===== src/rtl/boc_acq_search.sv =====
// Code-phase search controller for B1 BOC acquisition: tracks the correlation peak
// across a full code sweep from NCH parallel correlators and applies a detection threshold.
module boc_acq_search #(
  parameter int NCH           = 4,
  parameter int CORR_WIDTH    = 32,
  parameter int PRN_PHS_WIDTH = 12,
  parameter int CODE_LEN      = 4092
) (
  input  logic                      rx_clk,
  input  logic                      rx_rst_n,
  input  logic                      rx_start,
  input  logic [CORR_WIDTH-1:0]     rx_thresh,
  input  logic [NCH*CORR_WIDTH-1:0] rx_corr_acc,
  input  logic [NCH-1:0]            rx_corr_vld,
  output logic                      tx_corr_clr,
  output logic                      tx_busy,
  output logic                      tx_done,
  output logic                      tx_acq_suc,
  output logic [PRN_PHS_WIDTH-1:0]  tx_acq_phs,
  output logic [CORR_WIDTH-1:0]     tx_acq_peak
);

  localparam int CNT_W = PRN_PHS_WIDTH + 1;
  localparam logic [CNT_W-1:0] CODE_LEN_C = CNT_W'(CODE_LEN);

  typedef enum logic [1:0] {
    ST_IDLE,
    ST_SEARCH,
    ST_DONE
  } state_t;

  state_t                   state;
  state_t                   state_nxt;

  logic [CORR_WIDTH-1:0]    thresh_q;
  logic [CORR_WIDTH-1:0]    peak;
  logic [PRN_PHS_WIDTH-1:0] pk_phs;
  logic [CNT_W-1:0]         count;
  logic [PRN_PHS_WIDTH-1:0] ch_phs [NCH];

  logic                     start_acc;
  logic [NCH-1:0]           ch_valid;
  logic [CNT_W-1:0]         n_valid;
  logic [CNT_W-1:0]         count_nxt;
  logic                     cand_found;
  logic [CORR_WIDTH-1:0]    cand;
  logic [PRN_PHS_WIDTH-1:0] cand_phs;
  logic [CORR_WIDTH-1:0]    peak_nxt;
  logic [PRN_PHS_WIDTH-1:0] pk_phs_nxt;
  logic                     sweep_end;

  // Phase advance saturates so a channel that keeps strobing past the end of
  // the code can never wrap back into the valid range.
  function automatic logic [PRN_PHS_WIDTH-1:0] phs_step(input logic [PRN_PHS_WIDTH-1:0] p);
    logic [PRN_PHS_WIDTH:0] s;
    s = {1'b0, p} + (PRN_PHS_WIDTH+1)'(NCH);
    return s[PRN_PHS_WIDTH] ? '1 : s[PRN_PHS_WIDTH-1:0];
  endfunction

  // Per-cycle candidate: ascending scan with strict compare keeps the lowest channel on ties.
  always_comb begin
    ch_valid   = '0;
    n_valid    = '0;
    cand_found = 1'b0;
    cand       = '0;
    cand_phs   = '0;
    for (int i = 0; i < NCH; i++) begin
      ch_valid[i] = rx_corr_vld[i] && (CNT_W'(ch_phs[i]) < CODE_LEN_C);
      if (ch_valid[i]) begin
        n_valid = n_valid + CNT_W'(1);
        if (!cand_found || (rx_corr_acc[i*CORR_WIDTH +: CORR_WIDTH] > cand)) begin
          cand_found = 1'b1;
          cand       = rx_corr_acc[i*CORR_WIDTH +: CORR_WIDTH];
          cand_phs   = ch_phs[i];
        end
      end
    end
  end

  always_comb begin
    start_acc  = rx_start && (state != ST_SEARCH);
    count_nxt  = count + n_valid;
    sweep_end  = (state == ST_SEARCH) && (count_nxt >= CODE_LEN_C);
    peak_nxt   = peak;
    pk_phs_nxt = pk_phs;
    if (cand_found && (cand > peak)) begin
      peak_nxt   = cand;
      pk_phs_nxt = cand_phs;
    end
    state_nxt = state;
    case (state)
      ST_IDLE:   if (start_acc) state_nxt = ST_SEARCH;
      ST_SEARCH: if (sweep_end) state_nxt = ST_DONE;
      ST_DONE:   if (start_acc) state_nxt = ST_SEARCH;
      default:   state_nxt = ST_IDLE;
    endcase
  end

  always_ff @(posedge rx_clk or negedge rx_rst_n) begin
    if (!rx_rst_n) state <= ST_IDLE;
    else           state <= state_nxt;
  end

  assign tx_busy = (state == ST_SEARCH);

  always_ff @(posedge rx_clk or negedge rx_rst_n) begin
    if (!rx_rst_n) begin
      thresh_q    <= '0;
      peak        <= '0;
      pk_phs      <= '0;
      count       <= '0;
      for (int i = 0; i < NCH; i++) ch_phs[i] <= PRN_PHS_WIDTH'(i);
      tx_corr_clr <= 1'b0;
      tx_done     <= 1'b0;
      tx_acq_suc  <= 1'b0;
      tx_acq_phs  <= '0;
      tx_acq_peak <= '0;
    end else begin
      tx_corr_clr <= start_acc;
      tx_done     <= sweep_end;
      if (start_acc) begin
        // pk_phs is cleared too so a sweep that never beats zero reports phase 0
        thresh_q    <= rx_thresh;
        peak        <= '0;
        pk_phs      <= '0;
        count       <= '0;
        for (int i = 0; i < NCH; i++) ch_phs[i] <= PRN_PHS_WIDTH'(i);
        tx_acq_suc  <= 1'b0;
        tx_acq_phs  <= '0;
        tx_acq_peak <= '0;
      end else if (state == ST_SEARCH) begin
        count  <= count_nxt;
        peak   <= peak_nxt;
        pk_phs <= pk_phs_nxt;
        for (int i = 0; i < NCH; i++) begin
          if (rx_corr_vld[i]) ch_phs[i] <= phs_step(ch_phs[i]);
        end
        if (sweep_end) begin
          tx_acq_peak <= peak_nxt;
          tx_acq_phs  <= pk_phs_nxt;
          tx_acq_suc  <= (peak_nxt >= thresh_q);
        end
      end
    end
  end

endmodule


===== config.mk =====
export PLATFORM = asap7
export DESIGN_NAME = boc_acq_search
export DESIGN_NICKNAME = d
export VERILOG_FILES = /design/src/rtl/boc_acq_search.sv
export SDC_FILE = /design/constraint.sdc
export NUM_CORES = 1
export LEC_CHECK = 0
export BUFFER_PORTS_ARGS = -buffer_cell BUFx2_ASAP7_75t_R
export CAP_MARGIN = 10
export CORE_ASPECT_RATIO = 0.5
export CORE_MARGIN = 1
export CORE_UTILIZATION = 55
export CORNER = WC
export DETAILED_ROUTE_END_ITERATION = 6
export GPL_TIMING_DRIVEN = 1
export PLACE_DENSITY = 0.8
export SYNTH_ARGS = -nofsm -noshare
export SYNTH_HDL_FRONTEND = slang
export SYNTH_SLANG_ARGS = --single-unit

===== constraint.sdc =====
# times in ps, capacitances in fF
create_clock -name rx_clk -period 1780 [get_ports rx_clk]
set_input_delay 89 -clock rx_clk [delete_from_list [all_inputs] [get_ports rx_clk]]
set_output_delay 89 -clock rx_clk [all_outputs]
set_load 0.5 [all_outputs]

# Yosys cells after proc, flatten, opt, wreduce, memory -nomap -nowiden

Cells that the tools add are included.

Flip-flop bits (word level): 186
Bits in latches: 0
RAM bits: 0
ROM bits: 0
Bits of input ports: 167
Output and inout bits: 48
Memories: 0

Add/sub/neg operators: 8
Multiply operators: 0
Divide/modulo/power cells: 0
Magnitude comparators: 10
Eq/ne operators: 5
Shift-type cells: 0
Multiplexer cells: 55
Bitwise gates (word level): 0
Reductions and logical operators: 27

Operators with widths:

| operator                | count |
|---|---|
| $mux W32                | 13 |
| $mux W12                | 21 |
| $gt A32 B32 Y1          | 4 |
| $mux W48                | 2 |
| $mux W13                | 5 |
| $add A12 B3 Y13 const B | 4 |
| $lt A12 B12 Y1 const B  | 4 |
| $add A13 B1 Y13 const B | 3 |
| $ge A32 B32 Y1          | 1 |
| $add A13 B13 Y13        | 1 |
| $ge A13 B12 Y1 const B  | 1 |
| $reduce_and A2 Y1       | 6 |
| $reduce_bool A2 Y1      | 6 |
| $mux W1                 | 11 |
| $logic_and A1 B1 Y1     | 7 |
| $ne A2 B1 Y1 const B    | 3 |
| $mux W2                 | 2 |
| $pmux W2 S2             | 1 |
| $logic_not A1 Y1        | 3 |
| $logic_or A1 B1 Y1      | 3 |
| $eq A2 B1 Y1 const B    | 1 |
| $eq A2 B2 Y1 const B    | 1 |
| $logic_not A2 Y1        | 1 |
| $reduce_or A2 Y1        | 1 |

# Logic depth before layout (Yosys ltp)

Depth after elaboration: 22
Mapped depth: 45
Mapped depth without buffers: 34

# Worst setup path before layout

No wires, ideal clock.

Kind: register to register
From: reg ch_phs[46] in the netlist's numbering
To: reg tx_acq_suc
Data arrival time: 2007.4 ps
Setup slack: -266.3 ps
Stages on the path, launching flop included: 41
Path buffers: 6
Period minus slack after synthesis: 2046.3 ps
Path through: DFFASRHQNx1 -> OR4x1 -> BUFx3 -> OA31x2 -> BUFx6f -> NAND2x1 -> AO32x1 -> AND5x2 -> AND5x2 -> NOR2x2 -> NAND2x2 -> BUFx3 -> OA21x2 -> XNOR2x2 -> OR5x1 -> OR4x1 -> AO31x2 -> AO21x1 -> [5 not listed] -> OA31x2 -> OA31x2 -> BUFx6f -> BUFx3 -> AND2x2 -> AO21x1 -> XOR2x2 -> AND5x1 -> NAND2x1 -> OR4x1 -> OA211x2 -> AO21x1 -> XNOR2x1 -> AOI211x1 -> NAND2x1 -> OR4x1 -> OR5x1 -> OAI22x1

Word-level cells in the longest chain between the ends: 22
Elaborated cells on any way between the ends: 44
Classes of those cells: 4 x add/sub; 7 x order compare; 22 x mux; 11 x reduce/logical

Ends and longest elaborated chain:

| item                                               | line | source |
|---|---|---|
| from (decl)                                        | 39   | `logic [PRN_PHS_WIDTH-1:0] ch_phs [NCH];` |
| from (signal, indexed assignment)                  | 136  | `if (rx_corr_vld[i]) ch_phs[i] <= phs_step(ch_phs[i]);` |
| $lt A12 B12 Y1 (*)                                 | 68   | `ch_valid[i] = rx_corr_vld[i] && (CNT_W'(ch_phs[i]) < CODE_LEN_C);` |
| $logic_and A1 B1 Y1 (*)                            | 68   |  |
| $mux W32 or $mux W1 (tied branches)                | 69   | `if (ch_valid[i]) begin` |
| $gt A32 B32 Y1 or $logic_not A1 Y1 (tied branches) | 71   | `if (!cand_found \|\| (rx_corr_acc[i*CORR_WIDTH +: CORR_WIDTH] > cand)) begin` |
| $logic_or A1 B1 Y1                                 | 71   |  |
| $mux W32 or $mux W1 (tied branches)                | 71   |  |
| $mux W32 or $mux W1 (tied branches)                | 69   |  |
| $gt A32 B32 Y1 or $logic_not A1 Y1 (tied branches) | 71   |  |
| [6 not listed]                                     | n/a  |  |
| $mux W32                                           | 69   |  |
| $gt A32 B32 Y1                                     | 86   | `if (cand_found && (cand > peak)) begin` |
| $logic_and A1 B1 Y1                                | 86   |  |
| $mux W32                                           | 86   |  |
| $ge A32 B32 Y1                                     | 141  | `tx_acq_suc <= (peak_nxt >= thresh_q);` |
| $mux W1                                            | 138  | `if (sweep_end) begin` |
| $mux W1                                            | 131  | `end else if (state == ST_SEARCH) begin` |
| $mux W1                                            | 121  | `if (start_acc) begin` |
| to (signal assigned)                               | 141  |  |
| to (decl)                                          | 18   | `output logic tx_acq_suc,` |

Every way passes the cells marked *; elsewhere a longest branch is shown, timed or not. The select of a mux whose other input is x is not followed.
A chain may end at the register's enable or synchronous reset.

# Worst setup path after layout

Same ends and word-level chain as after synthesis.

==> out/results.ini <==
[logic_synthesis]
synthTopCellsByCount = INVx1, AO21x1, DFFASRHQNx1
syn_inst = 2197
synth-seq-cells = 184
synthArstFlopShare = 1.00
yosysWarnings = 1
yosys-top-cells-area = DFFASRHQNx1, AO21x1, XNOR2x2, OR3x1, OA211x2
synth_top_area_share = 0.257
synth.most_common_cell = INVx1
yosysTopAreaCell = DFFASRHQNx1
synth_ff_type = DFFASRHQNx1
synth_cell_types = 52
ys_seq_area_frac = 0.257
avgSynthCellArea_um2 = 0.124
syn-cell-area_um2 = 272

[die]
std_cell_rows = 57
initial_core_util = 0.563
dieArea_um2 = 592
die_h_um = 17.7
die_width_um = 33.4
io_pins = 215
fp.coreArea_um2 = 483

[power_and_ir_drop]
p_int_uw = 463
seqPwrFrac = 0.225
p_leak_nw = 3750
p_clk_frac = 0.131
comb_power_share = 0.644
switching_power_uw = 319
p_sw_frac = 0.406
ir_drop_uv = 1360
p_per_area_mw_per_mm2 = 2290

[critical_path]
crit_slowest_cell = DFFASRHQNx1
cp.arrival_ps = 2163
crit_type = reg2reg
startpoint_type = flop
crit_path_max_fanout = 8
path_common_cell = BUFx6f
cp.required_ps = 1861
slowest_delay_ps = 97
crit_path_end_kind = flop

[place]
placed_area_um2 = 326
gp_congestion = 0.624
dp_hpwl_um = 5870
io_buffers = 214

[clocking]
cts-root-buf = BUFx8
cts_tree = built
numCtsBuffers = 17
clock_sinks = 184
clk_path_buf_depth = 2
clock_latency_ps = 119
clk_pin_slew_worst_paths_ps = 22
htreeDepth = 4

[global_route]
grt-ovfl-total = 0
grt_pass1_vias = 22200
grt_pass1_wl_um = 11400
grt.total_usage = 0.148
grt_max_degree = 74

[routing]
finalWirelength_um = 7600
drt-pass1-iter-count = 5
routedWlPerCell_um = 2.42
antenna_left = 0
via_per_inst = 8.11
drc = 0
drt_iter0_drc = 849
vias = 25500

[cells_and_area]
layout-drive-gt1-share = 0.464
nets = 3156
n_fill_cell = 2287
final_area_um2 = 344
n_antenna_cell = 0
area_growth_pct = 26.5

[timing]
finalCritPeriodShare = 1.17
rsz0062_at_grt = yes
report.final.setup_viol = 87
finalCriticalPeriod_ps = 2082
hold_viol = 0
max_slew_margin = 0.185
finalMaxSlewViolations = 0
fin_tns_setup_ps = -14805
worst_pin_slew_ps = 261
fin_skew_ps = 11.9
max_freq_mhz = 480
finalWorstSetupSlack_ps = -302

[hold_path]
min_path_type = in2reg

[run_status]
status = complete, but fails checks
failed_checks = negative setup slack

[run]
cap_violations = 0

worst max-delay path: cells and delay by family (launching register included):
family	cells	cell delay, ps
xor gates and xnor gates	2	120
AOI/OAI and AO/OA	20	914
and+or+nand+nor	10	569
DFF	1	97
buffers and inverters	9	335
kinds of logic after synthesis:
| logic type | after synthesis | share of synthesized area |
|---|---|---|
| adders and majority gates | 32 | 0.0160 |
| DFF | 184 | 0.257 |
| other | 1 | 0.000161 |
| xor gates and xnor gates | 98 | 0.0580 |
| and+or+nand+nor | 730 | 0.248 |
| buffers and inverters | 393 | 0.0842 |
| AOI/OAI and AO/OA | 759 | 0.337 |
power by group through the flow:
stage | Clock (mW) | Combinational (mW) | Sequential, mW
floorplan | 0 | 0.361 | 0.167
finish | 0.103 | 0.506 | 0.177
global route | 0.106 | 0.523 | 0.179
CTS | 0.103 | 0.482 | 0.175
detailed placement | 0 | 0.456 | 0.176
global placement | 0 | 0.449 | 0.176
path summary, 6_finish.rpt:
| kind | from | end | slack, ps | cells past startpoint |
|---|---|---|---|---|
| worst max-delay path | ch_phs[46] | tx_acq_suc | -302 | 41 |
| worst min-delay path | rx_thresh[17] | thresh_q[17] | 7 | 2 |
| worst max register to register | ch_phs[46] | tx_acq_suc | -302 | 41 |
| worst min register to register | tx_acq_peak[0] | tx_acq_peak[0] | 98 | 2 |
| max in group asynchronous | rx_rst_n | ch_phs[0] | 1304 | 4 |
| min in group asynchronous | rx_rst_n | ch_phs[39] | 16 | 2 |
state kept, by name (all words and copies together) (netlist names):
| signal | flops |
|---|---|
| ch_phs | 46 |
| count | 13 |
| peak | 32 |
| pk_phs | 12 |
| state | 2 |
| thresh_q | 32 |
| tx_acq_peak | 32 |
| tx_acq_phs | 12 |
| tx_acq_suc | 1 |
| tx_corr_clr | 1 |
| tx_done | 1 |
repair_timing:
item,in CTS,in global routing
setup buffers,20,17
hold endpoints to repair,21,1
cloned,12,1
gates resized for setup,94,51
setup endpoints to repair,87,87
hold buffers,4,1
pin swaps,12,5
through the flow:
| step | utilization | hold WS [ps] | setup WS (ps) | power, mW | instances |
|---|---|---|---|---|---|
| 2_1_floorplan | - | 46.2 | -231 | 0.528 | 2380 |
| 3_3_place_gp | 0.674 | 98.8 | -263 | 0.625 | 3058 |
| 3_5_place_dp | 0.674 | 98.7 | -289 | 0.632 | 3058 |
| 4_1_cts | 0.705 | 0.698 | -273 | 0.760 | 3126 |
| 5_1_grt | 0.711 | 2.13 | -342 | 0.808 | 3143 |
| 6_report | 0.711 | 7.13 | -302 | 0.786 | 3143 |
area by class of cell:
type	instances	area, um2	share of cell area
flip-flops and latches	184	69.8	0.203
inverters	244	10.8	0.0314
clock inverters	13	2.93	0.00853
tie cells	184	8.05	0.0234
multi-input cells	1622	182	0.529
clock buffers	19	5.58	0.0163
repair buffers	734	60.7	0.177
well taps	143	4.17	0.0121
metal layers:
layer | vias to the layer above | track usage | wire (um)
M7 | - | 0 | 0
M6 | 0 | 0 | 2
M5 | 6 | 0.0391 | 296
M4 | 278 | 0.0349 | 1260
M3 | 2531 | 0.285 | 3560
M2 | 13400 | 0.364 | 2480
M1 | 9278 | - | -
layout by cell type, fill, tap and decap left out, types with 8 or more instances in the layout:
cell type	n
OR5x1	8
DFFASRHQNx1	184
AO32x1	21
OAI21x1	93
OA211x2	95
OR2x2	88
AOI22x1	10
AOI21x1	46
TIEHIx1	184
MAJx2	30
OR3x1	129
BUFx6f	51
AO221x1	46
AO22x1	19
INVx1	239
NOR2x1	81
AND5x1	15
OR4x1	25
OAI22x1	29
BUFx3	103
OA22x2	10
XOR2x2	11
AOI211x1	21
AO21x1	186
AND4x1	40
BUFx2	567
AO211x2	22
NAND2x2	13
AND2x2	92
AO21x2	26
OA21x2	90
XNOR2x2	85
BUFx12f	8
AND3x1	102
NAND3x1	11
NAND2x1	103
BUFx16f	16
OA31x2	16
(Power assumes the default switching activity.)
